This run uses the IHP SG13G2 PDK with a modified .lib file. The gates' delay, capacitance and power values were changed, so the results differ from those of the original IHP SG13G2. The other PDK files (.lef, .gds, wire RC) are unchanged.

$ cat config.mk
export PLATFORM = ihp-sg13g2
export DESIGN_NAME = uart_rx_unit
export DESIGN_NICKNAME = d
export VERILOG_FILES = /design/src/rtl/uart_rx_unit_pkg.sv /design/src/rtl/uart_rx_tick.sv /design/src/rtl/uart_rx_unit.sv
export SDC_FILE = /design/constraint.sdc
export NUM_CORES = 1
export LEC_CHECK = 0
export ABC_AREA = 1
export CAP_MARGIN = 30
export CORE_AREA = 24 24 103 106
export CTS_BUF_LIST = sg13g2_buf_8
export DETAILED_ROUTE_END_ITERATION = 6
export DIE_AREA = 0 0 127 130
export DONT_BUFFER_PORTS = 1
export LIB_FILES = /design/modified/sg13g2_stdcell_typ_1p20V_25C.lib
export PLACE_DENSITY = 0.77
export SYNTH_ARGS = -nofsm -noshare
export SYNTH_HDL_FRONTEND = slang
export SYNTH_SLANG_ARGS = --single-unit
$ cat constraint.sdc
create_clock -name clk -period 2.6 [get_ports clk]
set_input_delay 0.26 -clock clk [delete_from_list [all_inputs] [get_ports clk]]
set_output_delay 0.26 -clock clk [all_outputs]
set_load 0.01 [all_outputs]
$ cat src/rtl/uart_rx_unit_pkg.sv
// Shared definitions for the UART receive path: FSM state encodings,
// default line-rate constants, frame bit levels and the tick divisor helper.
package uart_rx_unit_pkg;

  // Receiver FSM states (3-bit encoding shared with the transmitter side)
  typedef enum logic [2:0] {
    IDLE      = 3'd0,
    START     = 3'd1,
    DATA      = 3'd2,
    STOP      = 3'd3,
    WAIT_HIGH = 3'd4
  } rx_state_e;

  localparam int DEFAULT_CLK_FREQ   = 50_000_000;
  localparam int DEFAULT_BAUD       = 115_200;
  localparam int DEFAULT_OVERSAMPLE = 16;

  // Line levels of the framing bits
  localparam logic START_BIT = 1'b0;
  localparam logic STOP_BIT  = 1'b1;

  // Clock cycles per oversample tick (integer division, truncating)
  function automatic int calc_div(input int clk_freq, input int baud, input int oversample);
    return clk_freq / (baud * oversample);
  endfunction

endpackage

$ cat src/rtl/uart_rx_tick.sv
// Free-running oversample tick divider: tick is high for one clk every DIV
// clocks, in the cycle where the internal counter sits at DIV-1.
module uart_rx_tick #(
  parameter int DIV = 10
) (
  input  logic clk,
  input  logic reset,
  output logic tick
);

  localparam int CW = (DIV > 1) ? $clog2(DIV) : 1;
  localparam logic [CW-1:0] LAST = CW'(DIV - 1);

  if (DIV < 2) begin : g_div_check
    $error("uart_rx_tick: DIV must be >= 2");
  end

  logic [CW-1:0] cnt_q, cnt_d;
  logic          tick_q, tick_d;

  // Next counter value with wrap at DIV-1; tick is precomputed so it is a flop
  always_comb begin
    if (cnt_q == LAST) begin
      cnt_d = {CW{1'b0}};
    end else begin
      cnt_d = cnt_q + CW'(1);
    end
    tick_d = (cnt_d == LAST);
  end

  // Counter and registered tick
  always_ff @(posedge clk) begin
    if (reset) begin
      cnt_q  <= {CW{1'b0}};
      tick_q <= 1'b0;
    end else begin
      cnt_q  <= cnt_d;
      tick_q <= tick_d;
    end
  end

  assign tick = tick_q;

endmodule

$ cat src/rtl/uart_rx_unit.sv
// UART receiver: 2-flop synchronizer, oversampled start-bit validation,
// mid-bit sampling of WIDTH data bits (LSB first), stop-bit check and a
// level data_valid / ack handshake with overrun and framing-error pulses.
module uart_rx_unit
  import uart_rx_unit_pkg::*;
#(
  parameter int WIDTH      = 8,
  parameter int CLK_FREQ   = DEFAULT_CLK_FREQ,
  parameter int BAUD       = DEFAULT_BAUD,
  parameter int OVERSAMPLE = DEFAULT_OVERSAMPLE
) (
  input  logic             clk,
  input  logic             reset,
  input  logic             rx,
  input  logic             ack,
  output logic [WIDTH-1:0] data,
  output logic             data_valid,
  output logic             frame_err,
  output logic             overrun,
  output logic             busy,
  output logic [3:0]       bit_counter
);

  localparam int DIV = calc_div(CLK_FREQ, BAUD, OVERSAMPLE);
  localparam int SCW = $clog2(OVERSAMPLE);
  localparam logic [SCW-1:0] MID_START   = SCW'(OVERSAMPLE / 2 - 1);
  localparam logic [SCW-1:0] LAST_SAMPLE = SCW'(OVERSAMPLE - 1);
  localparam logic [3:0]     LAST_BIT    = 4'(WIDTH - 1);

  if (WIDTH < 1 || WIDTH > 15) begin : g_width_check
    $error("uart_rx_unit: WIDTH must be in 1..15");
  end
  if (OVERSAMPLE < 4 || (OVERSAMPLE % 2) != 0) begin : g_os_check
    $error("uart_rx_unit: OVERSAMPLE must be even and >= 4");
  end
  if (DIV < 2) begin : g_div_check
    $error("uart_rx_unit: CLK_FREQ/(BAUD*OVERSAMPLE) must be >= 2");
  end

  logic tick;

  uart_rx_tick #(.DIV(DIV)) u_tick (
    .clk   (clk),
    .reset (reset),
    .tick  (tick)
  );

  // Synchronizer flops; idle-high so a reset never looks like a start bit
  logic rx_meta_q, rx_s_q;

  // Two-flop synchronizer for the asynchronous rx pin
  always_ff @(posedge clk) begin
    if (reset) begin
      rx_meta_q <= 1'b1;
      rx_s_q    <= 1'b1;
    end else begin
      rx_meta_q <= rx;
      rx_s_q    <= rx_meta_q;
    end
  end

  rx_state_e        state_q, state_d;
  logic [SCW-1:0]   sample_cnt_q, sample_cnt_d;
  logic [WIDTH-1:0] shift_q, shift_d;
  logic [3:0]       bit_cnt_q, bit_cnt_d;
  logic [WIDTH-1:0] data_q, data_d;
  logic             data_valid_q, data_valid_d;
  logic             frame_err_q, frame_err_d;
  logic             overrun_q, overrun_d;
  logic             busy_q, busy_d;

  // Next-state logic: FSM moves on ticks, handshake and pulses every clk
  always_comb begin
    state_d      = state_q;
    sample_cnt_d = sample_cnt_q;
    shift_d      = shift_q;
    bit_cnt_d    = bit_cnt_q;
    data_d       = data_q;
    frame_err_d  = 1'b0;
    overrun_d    = 1'b0;

    // ack only matters while a word is pending
    if (ack && data_valid_q) begin
      data_valid_d = 1'b0;
    end else begin
      data_valid_d = data_valid_q;
    end

    if (tick) begin
      case (state_q)
        IDLE: begin
          if (rx_s_q == START_BIT) begin
            state_d      = START;
            sample_cnt_d = {SCW{1'b0}};
          end else begin
            state_d = IDLE;
          end
        end
        START: begin
          if (sample_cnt_q == MID_START) begin
            if (rx_s_q == START_BIT) begin
              state_d      = DATA;
              sample_cnt_d = {SCW{1'b0}};
              bit_cnt_d    = 4'd0;
            end else begin
              // Start bit gone by mid-bit: a glitch, drop it silently
              state_d = IDLE;
            end
          end else begin
            sample_cnt_d = sample_cnt_q + SCW'(1);
          end
        end
        DATA: begin
          if (sample_cnt_q == LAST_SAMPLE) begin
            shift_d            = shift_q >> 1;
            shift_d[WIDTH-1]   = rx_s_q;
            bit_cnt_d          = bit_cnt_q + 4'd1;
            sample_cnt_d       = {SCW{1'b0}};
            if (bit_cnt_q == LAST_BIT) begin
              state_d = STOP;
            end else begin
              state_d = DATA;
            end
          end else begin
            sample_cnt_d = sample_cnt_q + SCW'(1);
          end
        end
        STOP: begin
          if (sample_cnt_q == LAST_SAMPLE) begin
            if (rx_s_q == STOP_BIT) begin
              data_d       = shift_q;
              // Overrides an ack clear: a same-cycle ack consumes the old word
              data_valid_d = 1'b1;
              overrun_d    = data_valid_q & ~ack;
              state_d      = IDLE;
            end else begin
              frame_err_d = 1'b1;
              state_d     = WAIT_HIGH;
            end
          end else begin
            sample_cnt_d = sample_cnt_q + SCW'(1);
          end
        end
        WAIT_HIGH: begin
          // Hold through a break / stuck-low line until it returns high
          if (rx_s_q == STOP_BIT) begin
            state_d = IDLE;
          end else begin
            state_d = WAIT_HIGH;
          end
        end
        default: begin
          state_d = IDLE;
        end
      endcase
    end else begin
      state_d = state_q;
    end

    busy_d = (state_d != IDLE);
  end

  // FSM, datapath and registered outputs
  always_ff @(posedge clk) begin
    if (reset) begin
      state_q      <= IDLE;
      sample_cnt_q <= {SCW{1'b0}};
      shift_q      <= {WIDTH{1'b0}};
      bit_cnt_q    <= 4'd0;
      data_q       <= {WIDTH{1'b0}};
      data_valid_q <= 1'b0;
      frame_err_q  <= 1'b0;
      overrun_q    <= 1'b0;
      busy_q       <= 1'b0;
    end else begin
      state_q      <= state_d;
      sample_cnt_q <= sample_cnt_d;
      shift_q      <= shift_d;
      bit_cnt_q    <= bit_cnt_d;
      data_q       <= data_d;
      data_valid_q <= data_valid_d;
      frame_err_q  <= frame_err_d;
      overrun_q    <= overrun_d;
      busy_q       <= busy_d;
    end
  end

  assign data        = data_q;
  assign data_valid  = data_valid_q;
  assign frame_err   = frame_err_q;
  assign overrun     = overrun_q;
  assign busy        = busy_q;
  assign bit_counter = bit_cnt_q;

endmodule

$ cat ihp-sg13g2_excerpts/config.mk
# Some lines of ihp-sg13g2/config.mk
# A value set with ?= is a default, which the design's own settings replace.
export DONT_USE_CELLS += \
sg13g2_lgcp_1 \
sg13g2_sighold \
sg13g2_slgcp_1 \
sg13g2_dfrbp_2
export IO_PLACER_V ?= Metal2
export IO_PLACER_H ?= Metal3
export MIN_ROUTING_LAYER    ?= Metal2
export MAX_ROUTING_LAYER    ?= Metal5
$ cat ihp-sg13g2_excerpts/tech.lef
# Some lines of ihp-sg13g2/lef/sg13g2_tech.lef
LAYER Metal2
  TYPE ROUTING ;
  DIRECTION VERTICAL ;
  PITCH 0.48 ;
  WIDTH 0.20 ;
END Metal2
LAYER Metal3
  TYPE ROUTING ;
  DIRECTION HORIZONTAL ;
  PITCH 0.42 ;
  WIDTH 0.20 ;
END Metal3
LAYER Metal4
  TYPE ROUTING ;
  DIRECTION VERTICAL ;
  PITCH 0.48 ;
  WIDTH 0.20 ;
END Metal4
LAYER Metal5
  TYPE ROUTING ;
  DIRECTION HORIZONTAL ;
  PITCH 0.42 ;
  WIDTH 0.20 ;
END Metal5
# Some lines of ihp-sg13g2/lef/sg13g2_stdcell.lef
SITE CoreSite
  CLASS CORE ;
  SIZE 0.48 BY 3.78 ;
END CoreSite
$ cat ihp-sg13g2_excerpts/setRC.tcl
# Some lines of ihp-sg13g2/setRC.tcl
# Resistance in kohm and capacitance in pF, per um of wire. Final timing uses extracted values instead.
set_layer_rc -layer Metal2 -resistance 2.53519E-03 -capacitance 1.69121E-04
set_layer_rc -layer Metal3 -resistance 1.54329E-03 -capacitance 1.82832E-04
set_layer_rc -layer Metal4 -resistance 6.31424E-04 -capacitance 1.66454E-04
set_layer_rc -layer Metal5 -resistance 6.84051E-04 -capacitance 8.57431E-05
set_wire_rc -signal -resistance 2.07259E-03 -capacitance 1.73072E-04
set_wire_rc -clock -resistance 2.48603E-03 -capacitance 1.44812E-04
$ cat ihp-sg13g2_excerpts/modified/cells.lib
/* modified .lib (not the original values) */
/* An excerpt, not the whole library; the values are the modified ones that the flow read. Cells:
   for some kinds of gate, the type with the most instances after synthesis of the first run. It
   also covers part of the worst setup path after synthesis of the first run. Delay tables are given
   for some arcs of that path, cut to the rows and columns near its slews and loads. Further tables
   are examples, with their first few index points only. Everything else is left out. */
/* /design/modified/sg13g2_stdcell_typ_1p20V_25C.lib (modified) */
library (sg13g2_stdcell_typ_1p20V_25C) {
  delay_model : table_lookup;
  capacitive_load_unit (1,pf);
  leakage_power_unit : "1pW";
  time_unit : "1ns";
  voltage_unit : "1V";
  input_threshold_pct_fall : 50;
  input_threshold_pct_rise : 50;
  nom_voltage : 1.2;
  output_threshold_pct_fall : 50;
  output_threshold_pct_rise : 50;
  slew_lower_threshold_pct_fall : 20;
  slew_lower_threshold_pct_rise : 20;
  slew_upper_threshold_pct_fall : 80;
  slew_upper_threshold_pct_rise : 80;
  power_lut_template (POWER_7x7ds1) {
    variable_1 : input_transition_time;
    variable_2 : total_output_net_capacitance;
  }
  lu_table_template (TIMING_DELAY_7x7ds1) {
    variable_1 : input_net_transition;
    variable_2 : total_output_net_capacitance;
  }
  power_lut_template (passive_POWER_7x1ds1) {
    variable_1 : input_transition_time;
  }
  cell (sg13g2_a21oi_1) {
    area : 9.072;
    cell_leakage_power : 48.0803;
    pin (Y) {
      direction : "output";
      function : "!((A1*A2)+B1)";
      timing () {
        related_pin : "A1";
        timing_sense : negative_unate;
        timing_type : combinational;
        cell_rise (TIMING_DELAY_7x7ds1) {
          index_1 ("0.0186, 0.0966, 0.174");
          index_2 ("0.001, 0.0234, 0.039");
          values ( \
            "0.0609833, 0.232314, 0.349357", \
            "0.0944421, 0.274511, 0.392105", \
            "0.112758, 0.309988, 0.429078" \
          );
        }
      }
      internal_power () {
        related_pin : "B1";
        rise_power (POWER_7x7ds1) {
          index_1 ("0.0186, 0.0966, 0.174");
          index_2 ("0.001, 0.0234");
          values ( \
            "0.00394656, 0.00473398", \
            "0.00384195, 0.00429602", \
            "0.00411295, 0.0041613" \
          );
        }
      }
    }
    pin (A1) {
      direction : "input";
      capacitance : 0.00358656;
    }
    pin (A2) {
      direction : "input";
      capacitance : 0.00362889;
    }
    pin (B1) {
      direction : "input";
      capacitance : 0.00342517;
    }
  }
  cell (sg13g2_and3_1) {
    area : 12.7008;
    cell_leakage_power : 105.597;
    pin (X) {
      direction : "output";
      function : "(A*B*C)";
    }
    pin (A) {
      direction : "input";
      capacitance : 0.00266251;
    }
    pin (B) {
      direction : "input";
      capacitance : 0.00264013;
    }
    pin (C) {
      direction : "input";
      capacitance : 0.0026486;
    }
  }
  cell (sg13g2_and4_2) {
    area : 16.3296;
    pin (X) {
      direction : "output";
      function : "(A*B*C*D)";
      timing () {
        related_pin : "C";
        timing_sense : positive_unate;
        timing_type : combinational;
        cell_rise (TIMING_DELAY_7x7ds1) {
          index_1 ("0.0966, 0.174");
          index_2 ("0.001, 0.0468, 0.078");
          values ( \
            "0.220137, 0.333494, 0.388148", \
            "0.246845, 0.361513, 0.415853" \
          );
        }
      }
    }
    pin (A) {
      direction : "input";
      capacitance : 0.00249235;
    }
    pin (B) {
      direction : "input";
      capacitance : 0.00261721;
    }
    pin (C) {
      direction : "input";
      capacitance : 0.00261491;
    }
    pin (D) {
      direction : "input";
      capacitance : 0.00262196;
    }
  }
  cell (sg13g2_buf_8) {
    area : 23.5872;
    cell_leakage_power : 401.76;
    pin (X) {
      direction : "output";
      function : "A";
      timing () {
        related_pin : "A";
        timing_sense : positive_unate;
        timing_type : combinational;
        cell_rise (TIMING_DELAY_7x7ds1) {
          index_1 ("0.0186, 0.0966, 0.174");
          index_2 ("0.001, 0.1872");
          values ( \
            "0.0972145, 0.223957", \
            "0.163001, 0.291789", \
            "0.2058, 0.338005" \
          );
        }
      }
    }
    pin (A) {
      direction : "input";
      capacitance : 0.0107072;
    }
  }
  cell (sg13g2_dfrbpq_1) {
    area : 48.9888;
    cell_leakage_power : 265.468;
    pin (Q) {
      direction : "output";
      function : "IQ";
      timing () {
        related_pin : "CLK";
        timing_sense : non_unate;
        timing_type : rising_edge;
        cell_rise (TIMING_DELAY_7x7ds1) {
          index_1 ("0.0186, 0.0966");
          index_2 ("0.001, 0.0234, 0.039");
          values ( \
            "0.289177, 0.409879, 0.490013", \
            "0.358684, 0.480449, 0.560798" \
          );
        }
      }
    }
    pin (CLK) {
      direction : "input";
      capacitance : 0.00365598;
      internal_power () {
        rise_power (passive_POWER_7x1ds1) {
          index_1 ("0.0186, 0.0966, 0.174");
          values ( \
            "0.0170121, 0.0164172, 0.0164578" \
          );
        }
      }
    }
    pin (D) {
      direction : "input";
      capacitance : 0.0018739;
    }
    pin (RESET_B) {
      direction : "input";
      capacitance : 0.00671439;
    }
    ff (IQ,IQN) {
      clear : "RESET_B'";
      clocked_on : "CLK";
      next_state : "D";
    }
  }
  cell (sg13g2_inv_1) {
    area : 5.4432;
    cell_leakage_power : 45.3623;
    pin (Y) {
      direction : "output";
      function : "!(A)";
    }
    pin (A) {
      direction : "input";
      capacitance : 0.00309685;
    }
  }
  cell (sg13g2_inv_4) {
    area : 10.8864;
    pin (Y) {
      direction : "output";
      function : "!(A)";
      timing () {
        related_pin : "A";
        timing_sense : negative_unate;
        timing_type : combinational;
        cell_fall (TIMING_DELAY_7x7ds1) {
          index_1 ("0.0966, 0.174, 0.3294");
          index_2 ("0.001, 0.0936");
          values ( \
            "0.0348585, 0.128268", \
            "0.043528, 0.165273", \
            "0.0543417, 0.220676" \
          );
        }
      }
    }
    pin (A) {
      direction : "input";
      capacitance : 0.0121188;
    }
  }
  cell (sg13g2_nand2_1) {
    area : 7.2576;
    cell_leakage_power : 40.6228;
    pin (Y) {
      direction : "output";
      function : "!(A*B)";
      timing () {
        related_pin : "A";
        timing_sense : negative_unate;
        timing_type : combinational;
        cell_rise (TIMING_DELAY_7x7ds1) {
          index_1 ("0.0186, 0.0966");
          index_2 ("0.001, 0.0234");
          values ( \
            "0.0431642, 0.165035", \
            "0.0830406, 0.246075" \
          );
        }
      }
    }
    pin (A) {
      direction : "input";
      capacitance : 0.00380943;
    }
    pin (B) {
      direction : "input";
      capacitance : 0.00393112;
    }
  }
  cell (sg13g2_nor2_1) {
    area : 7.2576;
    cell_leakage_power : 31.5109;
    pin (Y) {
      direction : "output";
      function : "!(A+B)";
      timing () {
        related_pin : "B";
        timing_sense : negative_unate;
        timing_type : combinational;
        cell_fall (TIMING_DELAY_7x7ds1) {
          index_1 ("0.174, 0.3294, 0.6408");
          index_2 ("0.001, 0.0234");
          values ( \
            "0.0829063, 0.234319", \
            "0.104681, 0.31245", \
            "0.132732, 0.426793" \
          );
        }
      }
      internal_power () {
        related_pin : "B";
        rise_power (POWER_7x7ds1) {
          index_1 ("0.0186, 0.0966");
          index_2 ("0.001, 0.0234");
          values ( \
            "0.00360701, 0.00428166", \
            "0.00347231, 0.00387265" \
          );
        }
      }
    }
    pin (A) {
      direction : "input";
      capacitance : 0.00361841;
    }
    pin (B) {
      direction : "input";
      capacitance : 0.00347368;
    }
  }
  cell (sg13g2_nor3_1) {
    area : 9.072;
    pin (Y) {
      direction : "output";
      function : "!(A+B+C)";
      timing () {
        related_pin : "B";
        timing_sense : negative_unate;
        timing_type : combinational;
        cell_rise (TIMING_DELAY_7x7ds1) {
          index_1 ("0.0966, 0.174");
          index_2 ("0.001, 0.0234");
          values ( \
            "0.146654, 0.454319", \
            "0.170883, 0.494202" \
          );
        }
      }
    }
    pin (A) {
      direction : "input";
      capacitance : 0.00358307;
    }
    pin (B) {
      direction : "input";
      capacitance : 0.00359649;
    }
    pin (C) {
      direction : "input";
      capacitance : 0.00344952;
    }
  }
  cell (sg13g2_nor3_2) {
    area : 16.3296;
    pin (Y) {
      direction : "output";
      function : "!(A+B+C)";
      timing () {
        related_pin : "B";
        timing_sense : negative_unate;
        timing_type : combinational;
        cell_rise (TIMING_DELAY_7x7ds1) {
          index_1 ("0.0186, 0.0966, 0.174");
          index_2 ("0.001, 0.0468");
          values ( \
            "0.0983402, 0.40948", \
            "0.13565, 0.453702", \
            "0.157784, 0.493506" \
          );
        }
      }
    }
    pin (A) {
      direction : "input";
      capacitance : 0.00685403;
    }
    pin (B) {
      direction : "input";
      capacitance : 0.00684464;
    }
    pin (C) {
      direction : "input";
      capacitance : 0.0066305;
    }
  }
  cell (sg13g2_o21ai_1) {
    area : 9.072;
    cell_leakage_power : 58.2544;
    pin (Y) {
      direction : "output";
      function : "!((A1+A2)*B1)";
      timing () {
        related_pin : "A1";
        timing_sense : negative_unate;
        timing_type : combinational;
        cell_rise (TIMING_DELAY_7x7ds1) {
          index_1 ("0.0186, 0.0966, 0.174");
          index_2 ("0.001, 0.0234, 0.039");
          values ( \
            "0.104273, 0.348858, 0.516335", \
            "0.148743, 0.39941, 0.567328", \
            "0.177659, 0.442673, 0.611206" \
          );
        }
      }
    }
    pin (A1) {
      direction : "input";
      capacitance : 0.00495618;
    }
    pin (A2) {
      direction : "input";
      capacitance : 0.00491068;
    }
    pin (B1) {
      direction : "input";
      capacitance : 0.00471816;
    }
  }
  cell (sg13g2_or3_1) {
    area : 12.7008;
    cell_leakage_power : 78.0307;
    pin (X) {
      direction : "output";
      function : "(A+B+C)";
      timing () {
        related_pin : "A";
        timing_sense : positive_unate;
        timing_type : combinational;
        cell_rise (TIMING_DELAY_7x7ds1) {
          index_1 ("0.0186, 0.0966, 0.174");
          index_2 ("0.001, 0.0234");
          values ( \
            "0.075531, 0.15467", \
            "0.123367, 0.202968", \
            "0.15589, 0.236768" \
          );
        }
      }
    }
    pin (A) {
      direction : "input";
      capacitance : 0.00376163;
    }
    pin (B) {
      direction : "input";
      capacitance : 0.00366506;
    }
    pin (C) {
      direction : "input";
      capacitance : 0.00348447;
    }
  }
  cell (sg13g2_tiehi) {
    area : 7.2576;
    cell_leakage_power : 27.8717;
    pin (L_HI) {
      direction : "output";
      function : "1";
    }
  }
  cell (sg13g2_xnor2_1) {
    area : 14.5152;
    cell_leakage_power : 93.4882;
    pin (Y) {
      direction : "output";
      function : "!(A^B)";
      timing () {
        related_pin : "A";
        timing_sense : non_unate;
        timing_type : combinational;
        cell_rise (TIMING_DELAY_7x7ds1) {
          index_1 ("0.0186, 0.0966");
          index_2 ("0.001, 0.0234, 0.039");
          values ( \
            "0.0630995, 0.216241, 0.320563", \
            "0.0950478, 0.253556, 0.3583" \
          );
        }
      }
    }
    pin (A) {
      direction : "input";
      capacitance : 0.00792672;
    }
    pin (B) {
      direction : "input";
      capacitance : 0.00717452;
    }
  }
}
(results with the modified .lib)
# Word level (Yosys, flattened, before mapping)
# Index checks and enable logic that the tools add are counted.
# Widths: inputs -> output; s select.
# word_totals
reg_bits	39
in_bits	4
out_inout_bits	16
word_cells	71
# classes
add_sub_neg	3
n_eq_ne	13
n_mux	25
n_bitwise	6
reduce_logical	11
# op_table
cell	count
$mux 4	7
$pmux 4 s4	1
$mux 3	5
$pmux 3 s5	1
$eq 5x5->1 const B	2
$add 4x1->4 const B	2
$eq 4x3->1 const B	2
$mux 1	8
$ne 2x2->1 const B	4
$pmux 4 s2	1
$eq 3x2->1 const B	2
$reduce_and 3->1	2
$add 5x1->5 const B	1
$mux 5	1
$not 1->1	5
$reduce_and 5->1	1
$reduce_or 5->1	1
$eq 4x4->1 const B	1
$reduce_and 4->1	1
$reduce_bool 4->1	1
$reduce_or 4->1	1
$eq 3x1->1 const B	1
$eq 3x3->1 const B	1
$logic_not 3->1	1
other kinds (5)	5

# Longest topological paths before layout
# Gate-level depths: netlist of the first run.
# depth
depth_word	6
depth_mapped	8
ltp_nobuf	8

# By module
# Synthesis of the first run repeated with hierarchy kept, for this count alone.
# unflattened
hier_cells	232
area_unflattened_um2	3510.8
# by_module_without_submodules
module	instances	cells_per_inst	area_per_inst_um2	seq_area_each_um2
uart_rx_unit	1	201	2986.5	1616.6
uart_rx_tick	1	31	524.4	293.9

# Worst setup path after synthesis of the first run
# Ideal clock, no wire load.
# synth_timing
kind	register -> register
from	register sample_cnt_q[3]
to	register data_q[0], in the netlist data[0]
setup_ns	0.270
arrival_ns	1.410
required_time_ns	2.330
setup_slack_ns	0.920
stages_incl_launch_ff	6
n_path_buf	0
synth_period_minus_slack_ns	1.680
cell_sequence	dfrbpq_1 > and4_2 > inv_4 > nor3_2 > nor2_1 > nor3_1
# synth_between
elab_chain_cells	2
# synth_rtl
item	line_no	text
start: declaration	uart_rx_unit.sv:63	logic [SCW-1:0] sample_cnt_q, sample_cnt_d;
start signal: assignment	uart_rx_unit.sv:167	sample_cnt_q <= {SCW{1'b0}};
start signal: assignment	uart_rx_unit.sv:177	sample_cnt_q <= sample_cnt_d;
$eq 4x4->1	uart_rx_unit.sv:129	if (sample_cnt_q == LAST_SAMPLE) begin
$reduce_and 4->1 (no source line)	-	
end signal: assignment	uart_rx_unit.sv:170	data_q <= {WIDTH{1'b0}};
end signal: assignment	uart_rx_unit.sv:180	data_q <= data_d;
end: declaration	uart_rx_unit.sv:66	logic [WIDTH-1:0] data_q, data_d;
# Every way passes these cells.
# A chain may end at the register's enable or synchronous reset.

# Final worst setup path of the first run
# layout_timing
from	register state_q[1]
to	register shift_q[3]
# layout_between
elab_chain_cells	2
# layout_rtl
item	line_no	text
start: declaration	uart_rx_unit.sv:62	rx_state_e state_q, state_d;
start signal: assignment	uart_rx_unit.sv:176	state_q <= state_d;
$eq 3x2->1	uart_rx_unit.sv:90	case (state_q)
$reduce_and 3->1 (no source line)	-	
end signal: assignment	uart_rx_unit.sv:168	shift_q <= {WIDTH{1'b0}};
end signal: assignment	uart_rx_unit.sv:178	shift_q <= shift_d;
end: declaration	uart_rx_unit.sv:64	logic [WIDTH-1:0] shift_q, shift_d;
# Every way passes these cells.

# Cells and area after synthesis of the first run, for the excerpt's cell types
# synth_cell_usage
cell_type	count	area_um2
nor2_1	60	435.5
dfrbpq_1	39	1910.6
inv_1	29	157.9
nor3_1	24	217.7
a21oi_1	23	208.7
nand2_1	18	130.6
and3_1	9	114.3
buf_8	2	47.2
xnor2_1	2	29.0
inv_4	2	21.8
and4_2	1	16.3
nor3_2	1	16.3
or3_1	1	12.7
o21ai_1	1	9.1
tiehi	1	7.3
other types (14)	24	255.8
total	237	3590.7

# Cell delays on the worst setup path before layout of the first run
# Ideal clock, no wire load.
# synth_launch
kind	register -> register
launch_clk_at_ns	0.0000
# synth_path_arcs
cell_type	pins	edge_in_out	input_slew_ns	fanout	load_pF	cell_delay_ns	t_out_ns
dfrbpq_1	CLK->Q	rise->rise	0.0000	5	0.0204	0.3772	0.3772
and4_2	C->X	rise->rise	0.1698	5	0.0249	0.3052	0.6824
inv_4	A->Y	rise->fall	0.0989	2	0.0105	0.0448	0.7272
nor3_2	B->Y	fall->rise	0.0301	9	0.0408	0.3753	1.1024
nor2_1	B->Y	rise->fall	0.4348	1	0.0036	0.1418	1.2442
nor3_1	B->Y	fall->rise	0.1203	1	0.0019	0.1661	1.4102
# synth_capture
arrival_ns	1.4102
required_time_ns	2.3300
setup_slack_ns	0.9198

(results with the modified .lib)
==> results.json, run 1 <==
{
  "fin_crit_sh_pct": 82.5,
  "holdCritPathClass": "primary input to flip-flop",
  "antenna_found_initial": 0,
  "die_y_um": 130,
  "critPathRequiredTime_ns": 2.65,
  "setup_slack_of_the_worst_register_to_register_path_ns": 0.45,
  "result_of_the_run": "finished, final reports clean",
  "number_of_buffers_inserted_to_repair_setup_after_cts": 0,
  "crit-reg2reg-capture": "shift_q[3]",
  "std_cell_rows": 21,
  "yosys_warnings": 1,
  "synth_seq_area_share_pct": 53.2,
  "post-route-drc-count": 0,
  "multi_input_area_um2": 1400,
  "nFillCells": 321,
  "clk_latency_ns": 0.35,
  "maxUsedRoutingLayer": "Metal4",
  "cts_tree": "done",
  "finClkSkew_ns": 0.00291,
  "root_buffer": "buf_8",
  "final-instance-count-excl-fill": 287,
  "htree_num_levels": 3,
  "setup_tns_ns": 0,
  "synth.distinct_cells": 29,
  "timing.final.hold_violations": 0,
  "synth_seq_cells": 39,
  "die-area_um2": 16500,
  "routedWlPerCell_um": 20.2,
  "timing.final.max_slew_violations": 0,
  "synth_area_per_cell_um2": 15.2,
  "peakVddDrop_mv": 3.20,
  "dp.cells": 273,
  "setup_ws_ns": 0.455,
  "drt-initial-drc-count": 123,
  "flow.area_growth_from_synthesis_pct": 13.8,
  "overall_routed_net_length_mm": 5.79,
  "fin_crit_ns": 2.15,
  "ctsHoldBuffers": 2,
  "num_tap_cells": 0,
  "criticalPathCategory": "flip-flop to flip-flop",
  "wl_metal2_mm": 3.12,
  "vias_in_the_first_global_route": 1573,
  "vias": 1567,
  "preCtsSetupSlack_ns": 0.509,
  "layout.area.seq_um2": 1910,
  "port-buffer-count": 0,
  "final-setup-viol-count": 0,
  "ios": 20,
  "slew-limit-headroom_pct": 83.2,
  "setup_repair_after_global_routing_missed_its_margin": "no",
  "cts_repair_resize_count": 0,
  "grt_usage_pct": 5.10,
  "postPlaceCellArea_um2": 3800,
  "crit-reg2reg-launch": "state_q[1]",
  "min_delay_path_depth": 1,
  "synthesis.instances": 237,
  "largest_net_degree_at_the_start_of_global_routing": 31,
  "ff2ff_path_depth": 7,
  "tightestPinTransition_ns": 0.422,
  "cap_violations": 0,
  "cp_max_fo": 6,
  "n_antenna_cell": 0,
  "timing.hold.worst_endpoint": "shift_q[0]",
  "hold_path_startpoint": "reset",
  "clock_tree_buf_depth": 2,
  "cp_capture_type": "flip-flop",
  "synth.cell_area_um2": 3590,
  "start_util_pct": 57.5,
  "cp_data_arrival_time_ns": 2.20,
  "layout.cells.most_common": "nor2_1",
  "grt_remaining_overflow": 0,
  "wl_metal4_um": 236,
  "design_area_um2": 4090,
  "drt_pre_antenna_iters": 4,
  "number_of_sinks_driven_by_the_clock_tree": 39,
  "clkTransAtPathRegs_ns": 0.05,
  "setup.worst_path.start_class": "flip-flop",
  "antenna_violating_nets_post_route": 0,
  "powerDensity_nw_per_um2": 441,
  "final_nets": 292,
  "grt_pass1_wl_mm": 9.28,
  "core_um2": 6250,
  "p_leak_nw": 74.3,
  "drv_fanout": 0,
  "post_drt_via_cell_ratio": 5.46,
  "fmax_mhz": 466,
  "metal3WireLength_mm": 2.43,
  "final_util_pct": 65.4,
  "globalplace.congestion": 0.467,
  "cts_buffers": 9,
  "mostFrequentLayoutCells": "nor2_1, dfrbpq_1, tiehi",
  "dp_hpwl_mm": 4.21,
  "width_of_the_die_um": 127,
  "drive_above_1_share_pct": 6.27
}
## final cells by class
cell class	instances	area share, %
multi-input cells	159	34.1
inverters	33	4.75
repair buffers	7	2.13
clock buffers	9	5.19
tie cells	39	6.92
clock inverters	1	0.133
flip-flops and latches	39	46.7
## registers in the layout, summed over array words and instances (netlist names)
register	cells
rx_s_q	1
sample_cnt_q	4
overrun	1
bit_counter	4
u_tick.cnt_q	5
state_q	3
u_tick.tick	1
data	8
frame_err	1
data_valid	1
busy	1
shift_q	8
rx_meta_q	1
## per-layer routing
metal   track usage (%)  vias up
Metal1                -      856
Metal2             12.8      674
Metal3             7.67       37
Metal4            0.522        0
Metal5                0        -
## metrics by stage
stage | power (mW) | hold WS, ns
5_1_grt | 1.85 | 0.00120
6_report | 1.80 | 0.00883
4_1_cts | 1.81 | 0.000498
2_1_floorplan | 1.31 | 0.369
3_5_place_dp | 1.31 | 0.377
3_3_place_gp | 1.30 | 0.374
## synthesized netlist by cell type
library cell / number / area (um^2)
nor2_1: 60 / 435
dfrbpq_1: 39 / 1910
inv_1: 29 / 158
nor3_1: 24 / 218
a21oi_1: 23 / 209
nand2_1: 18 / 131
and3_1: 9 / 114
and2_1: 4 / 36.3
nand2b_1: 3 / 27.2
buf_4: 2 / 29.0
buf_8: 2 / 47.2
inv_2: 2 / 14.5
inv_4: 2 / 21.8
nor2_2: 2 / 21.8
nor2b_1: 2 / 18.1
xnor2_1: 2 / 29.0
xor2_1: 2 / 29.0
a21oi_2: 1 / 14.5
a22oi_1: 1 / 10.8
and4_1: 1 / 14.5
and4_2: 1 / 16.3
buf_1: 1 / 7.26
nand3b_1: 1 / 12.7
nor3_2: 1 / 16.3
nor4_1: 1 / 10.9
o21ai_1: 1 / 9.07
or2_1: 1 / 9.07
or3_1: 1 / 12.7
tiehi: 1 / 7.26
## logic make-up (layout without fill, tap and decap cells)
logic type / Yosys count / count (layout) / share of synthesized area, %
AO/OA/AOI/OAI: 26 / 26 / 6.77
XOR/XNOR: 4 / 4 / 1.62
buffers and inverters: 38 / 50 / 7.73
flip-flops: 39 / 39 / 53.2
other: 1 / 39 / 0.202
AND/OR/NAND/NOR: 129 / 129 / 30.5
## worst max-delay path: stages, from the launching register on
cell      delay, ns
dfrbpq_1       0.43
inv_1          0.12
nor2_1         0.19
and3_1         0.19
and2_1         0.21
buf_1          0.35
nor2_1         0.14
nor3_1         0.22
## power by group
part	switching, mW	internal, mW
clock	0.177	0.332
combinational	0.0240	0.0140
sequential	0.00416	1.25
## worst max path at each step
stage	endpoint	slack, ns	start	cells past startpoint
2_1_floorplan	data[0]	0.92	sample_cnt_q[3]	5
3_3_place_gp	data[3]	0.54	sample_cnt_q[1]	6
3_5_place_dp	data[7]	0.51	sample_cnt_q[1]	6
4_1_cts	data[7]	0.47	sample_cnt_q[1]	6
5_1_grt	shift_q[3]	0.25	state_q[1]	7
6_report	shift_q[3]	0.45	state_q[1]	7
Power figures use the tool's default switching activity.
==> run 2, diff against run 1 <==
ABC_AREA = 0   (was 1)
PLACE_DENSITY = 0.78   (was 0.77)
clock period = 2.1 ns   (was 2.6 ns; I/O delays follow)
(results with the modified .lib)
==> run 2 against run 1 <==
The run now ends with hold timing unresolved; setup slack lost 0.38 ns; critical path depth is the same; sequential power grew 25%; final cell count grew 10%; maximum frequency grew 5.8%; largest power group unchanged; highest routed layer unchanged.
==> results.json, run 2 <==
{
  "fmax_mhz": 493,
  "routedWlPerCell_um": 19.5,
  "width_of_the_die_um": 127,
  "holdCritPathClass": "primary input to flip-flop",
  "mostFrequentLayoutCells": "nand2_1, tiehi, dfrbpq_1",
  "setup.worst_path.start_class": "flip-flop",
  "post-route-drc-count": 0,
  "die_y_um": 130,
  "worst_path_max_delay_cell": "dfrbpq_2",
  "final_nets": 316,
  "failing_checks": "hold timing",
  "number_of_sinks_driven_by_the_clock_tree": 39,
  "vias_in_the_first_global_route": 1679,
  "dp_hpwl_mm": 4.31,
  "final-instance-count-excl-fill": 317,
  "ios": 20,
  "fraction_of_the_mapped_netlist_area_in_compound_gates_pct": 13.2,
  "crit-reg2reg-capture": "data[5]",
  "synth_comb_area_leader": "simple AND/OR/NAND/NOR gates",
  "critPathRequiredTime_ns": 2.23,
  "port-buffer-count": 0,
  "p_leak_nw": 62.4,
  "nFillCells": 296,
  "cp_max_fo": 4,
  "crit-reg2reg-launch": "state_q[0]",
  "finClkSkew_ns": 0.00716,
  "grt_remaining_overflow": 0,
  "final_util_pct": 73.6,
  "drive_above_1_share_pct": 16.4,
  "start_util_pct": 58.1,
  "synth-xor-area-share_pct": 0.800,
  "postSynth.topFlopCell": "dfrbpq_1",
  "critical-path-top-cell-by-count": "nand3_1",
  "vias": 1730,
  "post-synth-top-area-fraction_pct": 52.6,
  "peakVddDrop_mv": 4.21,
  "synth_top_cells_by_area": "dfrbpq_1, nand2_1, a21oi_1",
  "cts_buffers": 9,
  "synth.cell_area_um2": 3630,
  "htree_num_levels": 3,
  "postPlaceCellArea_um2": 4070,
  "clkTransAtPathRegs_ns": 0.06,
  "synth_area_per_cell_um2": 15.9,
  "synth_top_area_cell": "dfrbpq_1",
  "cap_violations": 0,
  "slew-limit-headroom_pct": 85.1,
  "clock_tree_buf_depth": 2,
  "grt_pass1_wl_mm": 9.68,
  "timing.final.max_slew_violations": 0,
  "drv_fanout": 0,
  "setup_slack_of_the_worst_register_to_register_path_ns": 0.07,
  "post_drt_via_cell_ratio": 5.46,
  "cp_cell_sequence": "nand3_1 -> buf_1 -> nor2_2 -> nand3_1 -> buf_2 -> nand2_1 -> a21oi_1",
  "post-synth-top-count-cell": "nand2_1",
  "fin_crit_ns": 2.03,
  "ff2ff_path_depth": 7,
  "critical_path.startpoint": "state_q[0]",
  "std_cell_rows": 21,
  "design_area_um2": 4600,
  "powerDensity_nw_per_um2": 501,
  "synth_seq_cells": 39,
  "n_antenna_cell": 0,
  "flow.area_growth_from_synthesis_pct": 26.7,
  "cp_capture_type": "flip-flop",
  "grt_usage_pct": 5.22,
  "cts_tree": "done",
  "dp.cells": 288,
  "result_of_the_run": "finished with violations",
  "antenna_violating_nets_post_route": 0,
  "slowest_stage_delay_on_critical_path_ns": 0.39,
  "tightestPinTransition_ns": 0.372,
  "antenna_found_initial": 0,
  "synth.distinct_cells": 31,
  "final-setup-viol-count": 0,
  "crit_end": "data[5]",
  "synth_simple_gate_area_share_pct": 28.4,
  "overall_routed_net_length_mm": 6.18,
  "fin_crit_sh_pct": 96.6,
  "yosys_warnings": 1,
  "globalplace.congestion": 0.496,
  "cp_data_arrival_time_ns": 2.16,
  "num_tap_cells": 0,
  "preCtsSetupSlack_ns": -0.163,
  "timing.final.hold_violations": 34,
  "die-area_um2": 16500,
  "worst_hold_slack_ns": -0.0694,
  "setup_ws_ns": 0.0718,
  "clk_latency_ns": 0.36,
  "synth_seq_area_share_pct": 52.6,
  "largest_net_degree_at_the_start_of_global_routing": 39,
  "post_synth_mux_area_share_pct": 0,
  "synthesis.instances": 228,
  "drt_pre_antenna_iters": 4,
  "core_um2": 6250,
  "synth_common_cells": "nand2_1, dfrbpq_1, a21oi_1",
  "criticalPathCategory": "flip-flop to flip-flop",
  "setup_repair_after_global_routing_missed_its_margin": "yes",
  "root_buffer": "buf_8",
  "drt-initial-drc-count": 130
}
==> run 2: cell types whose count changed in the layout (fill, tap and decap cells not counted), moves of 8 or more <==
cell | before | now
nand2_2 | 0 | 8
inv_1 | 30 | 12
buf_1 | 3 | 30
nand2_1 | 18 | 39
nor3_1 | 24 | 7
nor2_1 | 60 | 15
o21ai_1 | 1 | 15
==> run 2: layout make-up <==
type | instances | area (um^2) | share of cell area [%]
Inverter | 5 | 27.2 | 0.591
Multi-Input combinational cell | 171 | 1640 | 35.7
Sequential cell | 39 | 1920 | 41.7
Tie cell | 39 | 283 | 6.15
Timing Repair Buffer | 47 | 479 | 10.4
Clock buffer | 9 | 212 | 4.61
Clock inverter | 7 | 38.1 | 0.828
==> run 2: stage by stage <==
step	TNS, ns	power (mW)
after global routing	-1.23	2.36
after global placement	-0.129	1.65
after CTS	0	2.31
after detailed placement	-1.17	1.65
after floorplan	0	1.65
final	0	2.31
==> run 2: worst min path at each step <==
stage,from,to,slack [ns],cells after the start
finish,reset,u_tick.cnt_q[1],-0.07,1
global route,reset,u_tick.cnt_q[1],-0.08,1
CTS,reset,shift_q[4],-0.07,1
detailed placement,reset,data[5],0.32,1
global placement,reset,data[6],0.32,1
floorplan,rx,rx_meta_q,0.38,1
==> run 2: where the power goes <==
group / internal, mW / switching [mW]
clock: 0.423 / 0.240
sequential: 1.55 / 0.00826
combinational: 0.0401 / 0.0417
total: 2.02 / 0.290
==> run 2: kinds of logic after synthesis <==
group | Yosys count
flip-flops | 39
AND/OR/NAND/NOR | 119
XOR/XNOR | 2
buffers and inverters | 17
other | 1
AO/OA/AOI/OAI | 50
==> run 2: repair_timing <==
item                                   in CTS  in global routing
endpoints found under the hold margin      36                 36
setup endpoints to repair                  14                 21
pin swaps                                   2                 13
resized for setup                           6                 29
setup buffers                               2                  6
gates cloned                                0                  0
hold buffers                                3                  2
==> run 2: per-layer routing <==
layer	routed length [um]	track usage, %
Metal4	228	0.0823
Metal5	0	0
Metal3	2580	8.30
Metal2	3380	13.0
==> run 2: critical path: cells and delay by family (launching register included) <==
family	cells	cell delay, ns
flip-flops	1	0.39
AO/OA/AOI/OAI	1	0.10
buffers and inverters	2	0.56
AND/OR/NAND/NOR	4	0.76
==> run 3, diff against run 2 <==
CORE_AREA = 24 24 121 124   (was 24 24 103 106)
DIE_AREA = 0 0 145 148   (was 0 0 127 130)
PLACE_DENSITY = unset   (was 0.78)
(results with the modified .lib)
==> run 3 against run 2 <==
The run still ends with hold timing unresolved; combinational power increased by 3.8%; clock power about the same; cell area shrank 0.83%; sequential power about the same; routed wire length up 2.4%; final cell count is 0.95% lower; first-iteration DRC count shrank 38%; die area is 30% higher; sequential share of layout area increased by 0.39 points; via count grew 0.87%.
==> results.json, run 3 (synthesis results as in run 2) <==
{
  "result_of_the_run": "finished with violations",
  "failing_checks": "hold timing",
  "grt_pass1_wl_mm": 9.96,
  "root_buffer": "buf_8",
  "crit_family": "simple AND/OR/NAND/NOR gates",
  "fmax_mhz": 482,
  "setup.worst_path.start_class": "flip-flop",
  "p_sw_mw": 0.295,
  "power.share.sequential_pct": 67.5,
  "p_leak_nw": 149,
  "powerDensity_nw_per_um2": 507,
  "drive_above_1_share_pct": 16.9,
  "cp_data_arrival_time_ns": 2.22,
  "overall_routed_net_length_mm": 6.33,
  "n_antenna_cell": 0,
  "holdCritPathClass": "primary input to flip-flop",
  "dp_hpwl_mm": 4.42,
  "cp_max_fo": 8,
  "width_of_the_die_um": 145,
  "post-route-drc-count": 0,
  "slew-limit-headroom_pct": 85.4,
  "criticalPathCategory": "flip-flop to flip-flop",
  "mostFrequentLayoutCells": "nand2_1, tiehi, dfrbpq_1",
  "finClkSkew_ns": 0.00987,
  "setup_tns_ns": 0,
  "dp.cells": 285,
  "logic_gate_share_of_total_power_pct": 3.7,
  "post_drt_via_cell_ratio": 5.56,
  "antenna_found_initial": 0,
  "vias": 1745,
  "cts_buffers": 9,
  "std_cell_rows": 25,
  "worst_hold_slack_ns": -0.0669,
  "crit_buf_inv": 2,
  "layout.area.seq_um2": 1920,
  "setup_repair_after_global_routing_missed_its_margin": "yes",
  "min_delay_path_depth": 1,
  "power.total_mw": 2.31,
  "cp_cell_sequence": "nand3_1 -> buf_4 -> nor2_2 -> nand3_1 -> buf_4 -> nand2_1 -> a21oi_1",
  "largest_net_degree_at_the_start_of_global_routing": 39,
  "fin_crit_sh_pct": 98.9,
  "slowest_stage_delay_on_critical_path_ns": 0.36,
  "switching_share_of_total_power_pct": 12.7,
  "peakVddDrop_mv": 3.77,
  "drt-initial-drc-count": 80,
  "vias_in_the_first_global_route": 1634,
  "drt_pre_antenna_iters": 5,
  "cp_capture_type": "flip-flop",
  "num_tap_cells": 0,
  "start_util_pct": 39.6,
  "power_report.internal_total_mw": 2.02,
  "worstSetupPathDepth": 7,
  "critPathRequiredTime_ns": 2.24,
  "ios": 20,
  "die_y_um": 148,
  "routedWlPerCell_um": 20.2,
  "timing.final.hold_violations": 35,
  "globalplace.congestion": 0.479,
  "grt_usage_pct": 4.13,
  "flow.area_growth_from_synthesis_pct": 25.7,
  "core_um2": 9160,
  "final-setup-viol-count": 0,
  "final_nets": 313,
  "port-buffer-count": 0,
  "ff2ff_path_depth": 7,
  "grt_remaining_overflow": 0,
  "number_of_sinks_driven_by_the_clock_tree": 39,
  "clock_tree_buf_depth": 2,
  "fin_crit_ns": 2.08,
  "clkTransAtPathRegs_ns": 0.06,
  "multi_input_area_um2": 1640,
  "cts_tree": "done",
  "worst_path_max_delay_cell": "dfrbpq_1",
  "timing.final.max_slew_violations": 0,
  "cap_violations": 0,
  "drv_fanout": 0,
  "die-area_um2": 21500,
  "htree_num_levels": 3,
  "tightestPinTransition_ns": 0.366,
  "final-instance-count-excl-fill": 314,
  "nFillCells": 545,
  "share_clk_of_total_power_pct": 28.8,
  "antenna_violating_nets_post_route": 0,
  "ctsHoldBuffers": 2,
  "clk_latency_ns": 0.36
}
run 3: per-layer routing:
layer | wire length [um] | track usage, % | vias up
Metal1 | - | - | 935
Metal2 | 3450 | 10.4 | 772
Metal3 | 2690 | 6.39 | 38
Metal4 | 185 | 0.323 | 0
Metal5 | 0 | 0 | -
run 3: per-stage QoR:
| stage | instance area (um^2) | util (%) | worst slack [ns] | hold slack (ns) |
|---|---|---|---|---|
| after detailed placement | 4050 | 44.2 | -0.0895 | 0.326 |
| after global placement | 4050 | 44.2 | -0.0557 | 0.325 |
| after global routing | 4560 | 49.8 | -0.0963 | -0.0719 |
| after CTS | 4430 | 48.4 | 0.00186 | -0.0709 |
| final | 4560 | 49.8 | 0.0241 | -0.0669 |
| after floorplan | 3910 | - | 0.00838 | 0.378 |
run 3: what timing repair did:
action,CTS,global route
setup endpoints to repair,16,28
gates resized for setup,6,25
pin swaps,3,9
setup buffers,8,3
endpoints found under the hold margin,36,33
run 3: worst reg2reg max path: stages (launching register included):
cell and delay (ns):
dfrbpq_1 0.36, nand3_1 0.26, buf_4 0.27, nor2_2 0.12, nand3_1 0.28, buf_4 0.32, nand2_1 0.14, a21oi_1 0.11
run 3: area by class of cell:
class,count,share of cell area (%)
multi-input combinational,171,35.9
inverter,5,0.596
clock buffer,9,4.65
clock inverter,7,0.835
sequential,39,42.1
tie,39,6.20
timing repair buffer,44,9.66
run 3: final timing paths:
check | start | end | slack [ns]
min reg2reg | rx_meta_q | rx_s_q | 0.51
min | reset | shift_q[6] | -0.07
max | sample_cnt_q[2] | data[2] | 0.02
max reg2reg | sample_cnt_q[2] | data[2] | 0.02
run 3: power by group through the flow:
stage,clock network [mW],logic (mW),registers (mW)
2_1_floorplan,0,0.0663,1.58
3_3_place_gp,0,0.0637,1.59
3_5_place_dp,0,0.0646,1.59
4_1_cts,0.681,0.0731,1.56
5_1_grt,0.711,0.0923,1.56
6_report,0.666,0.0850,1.56
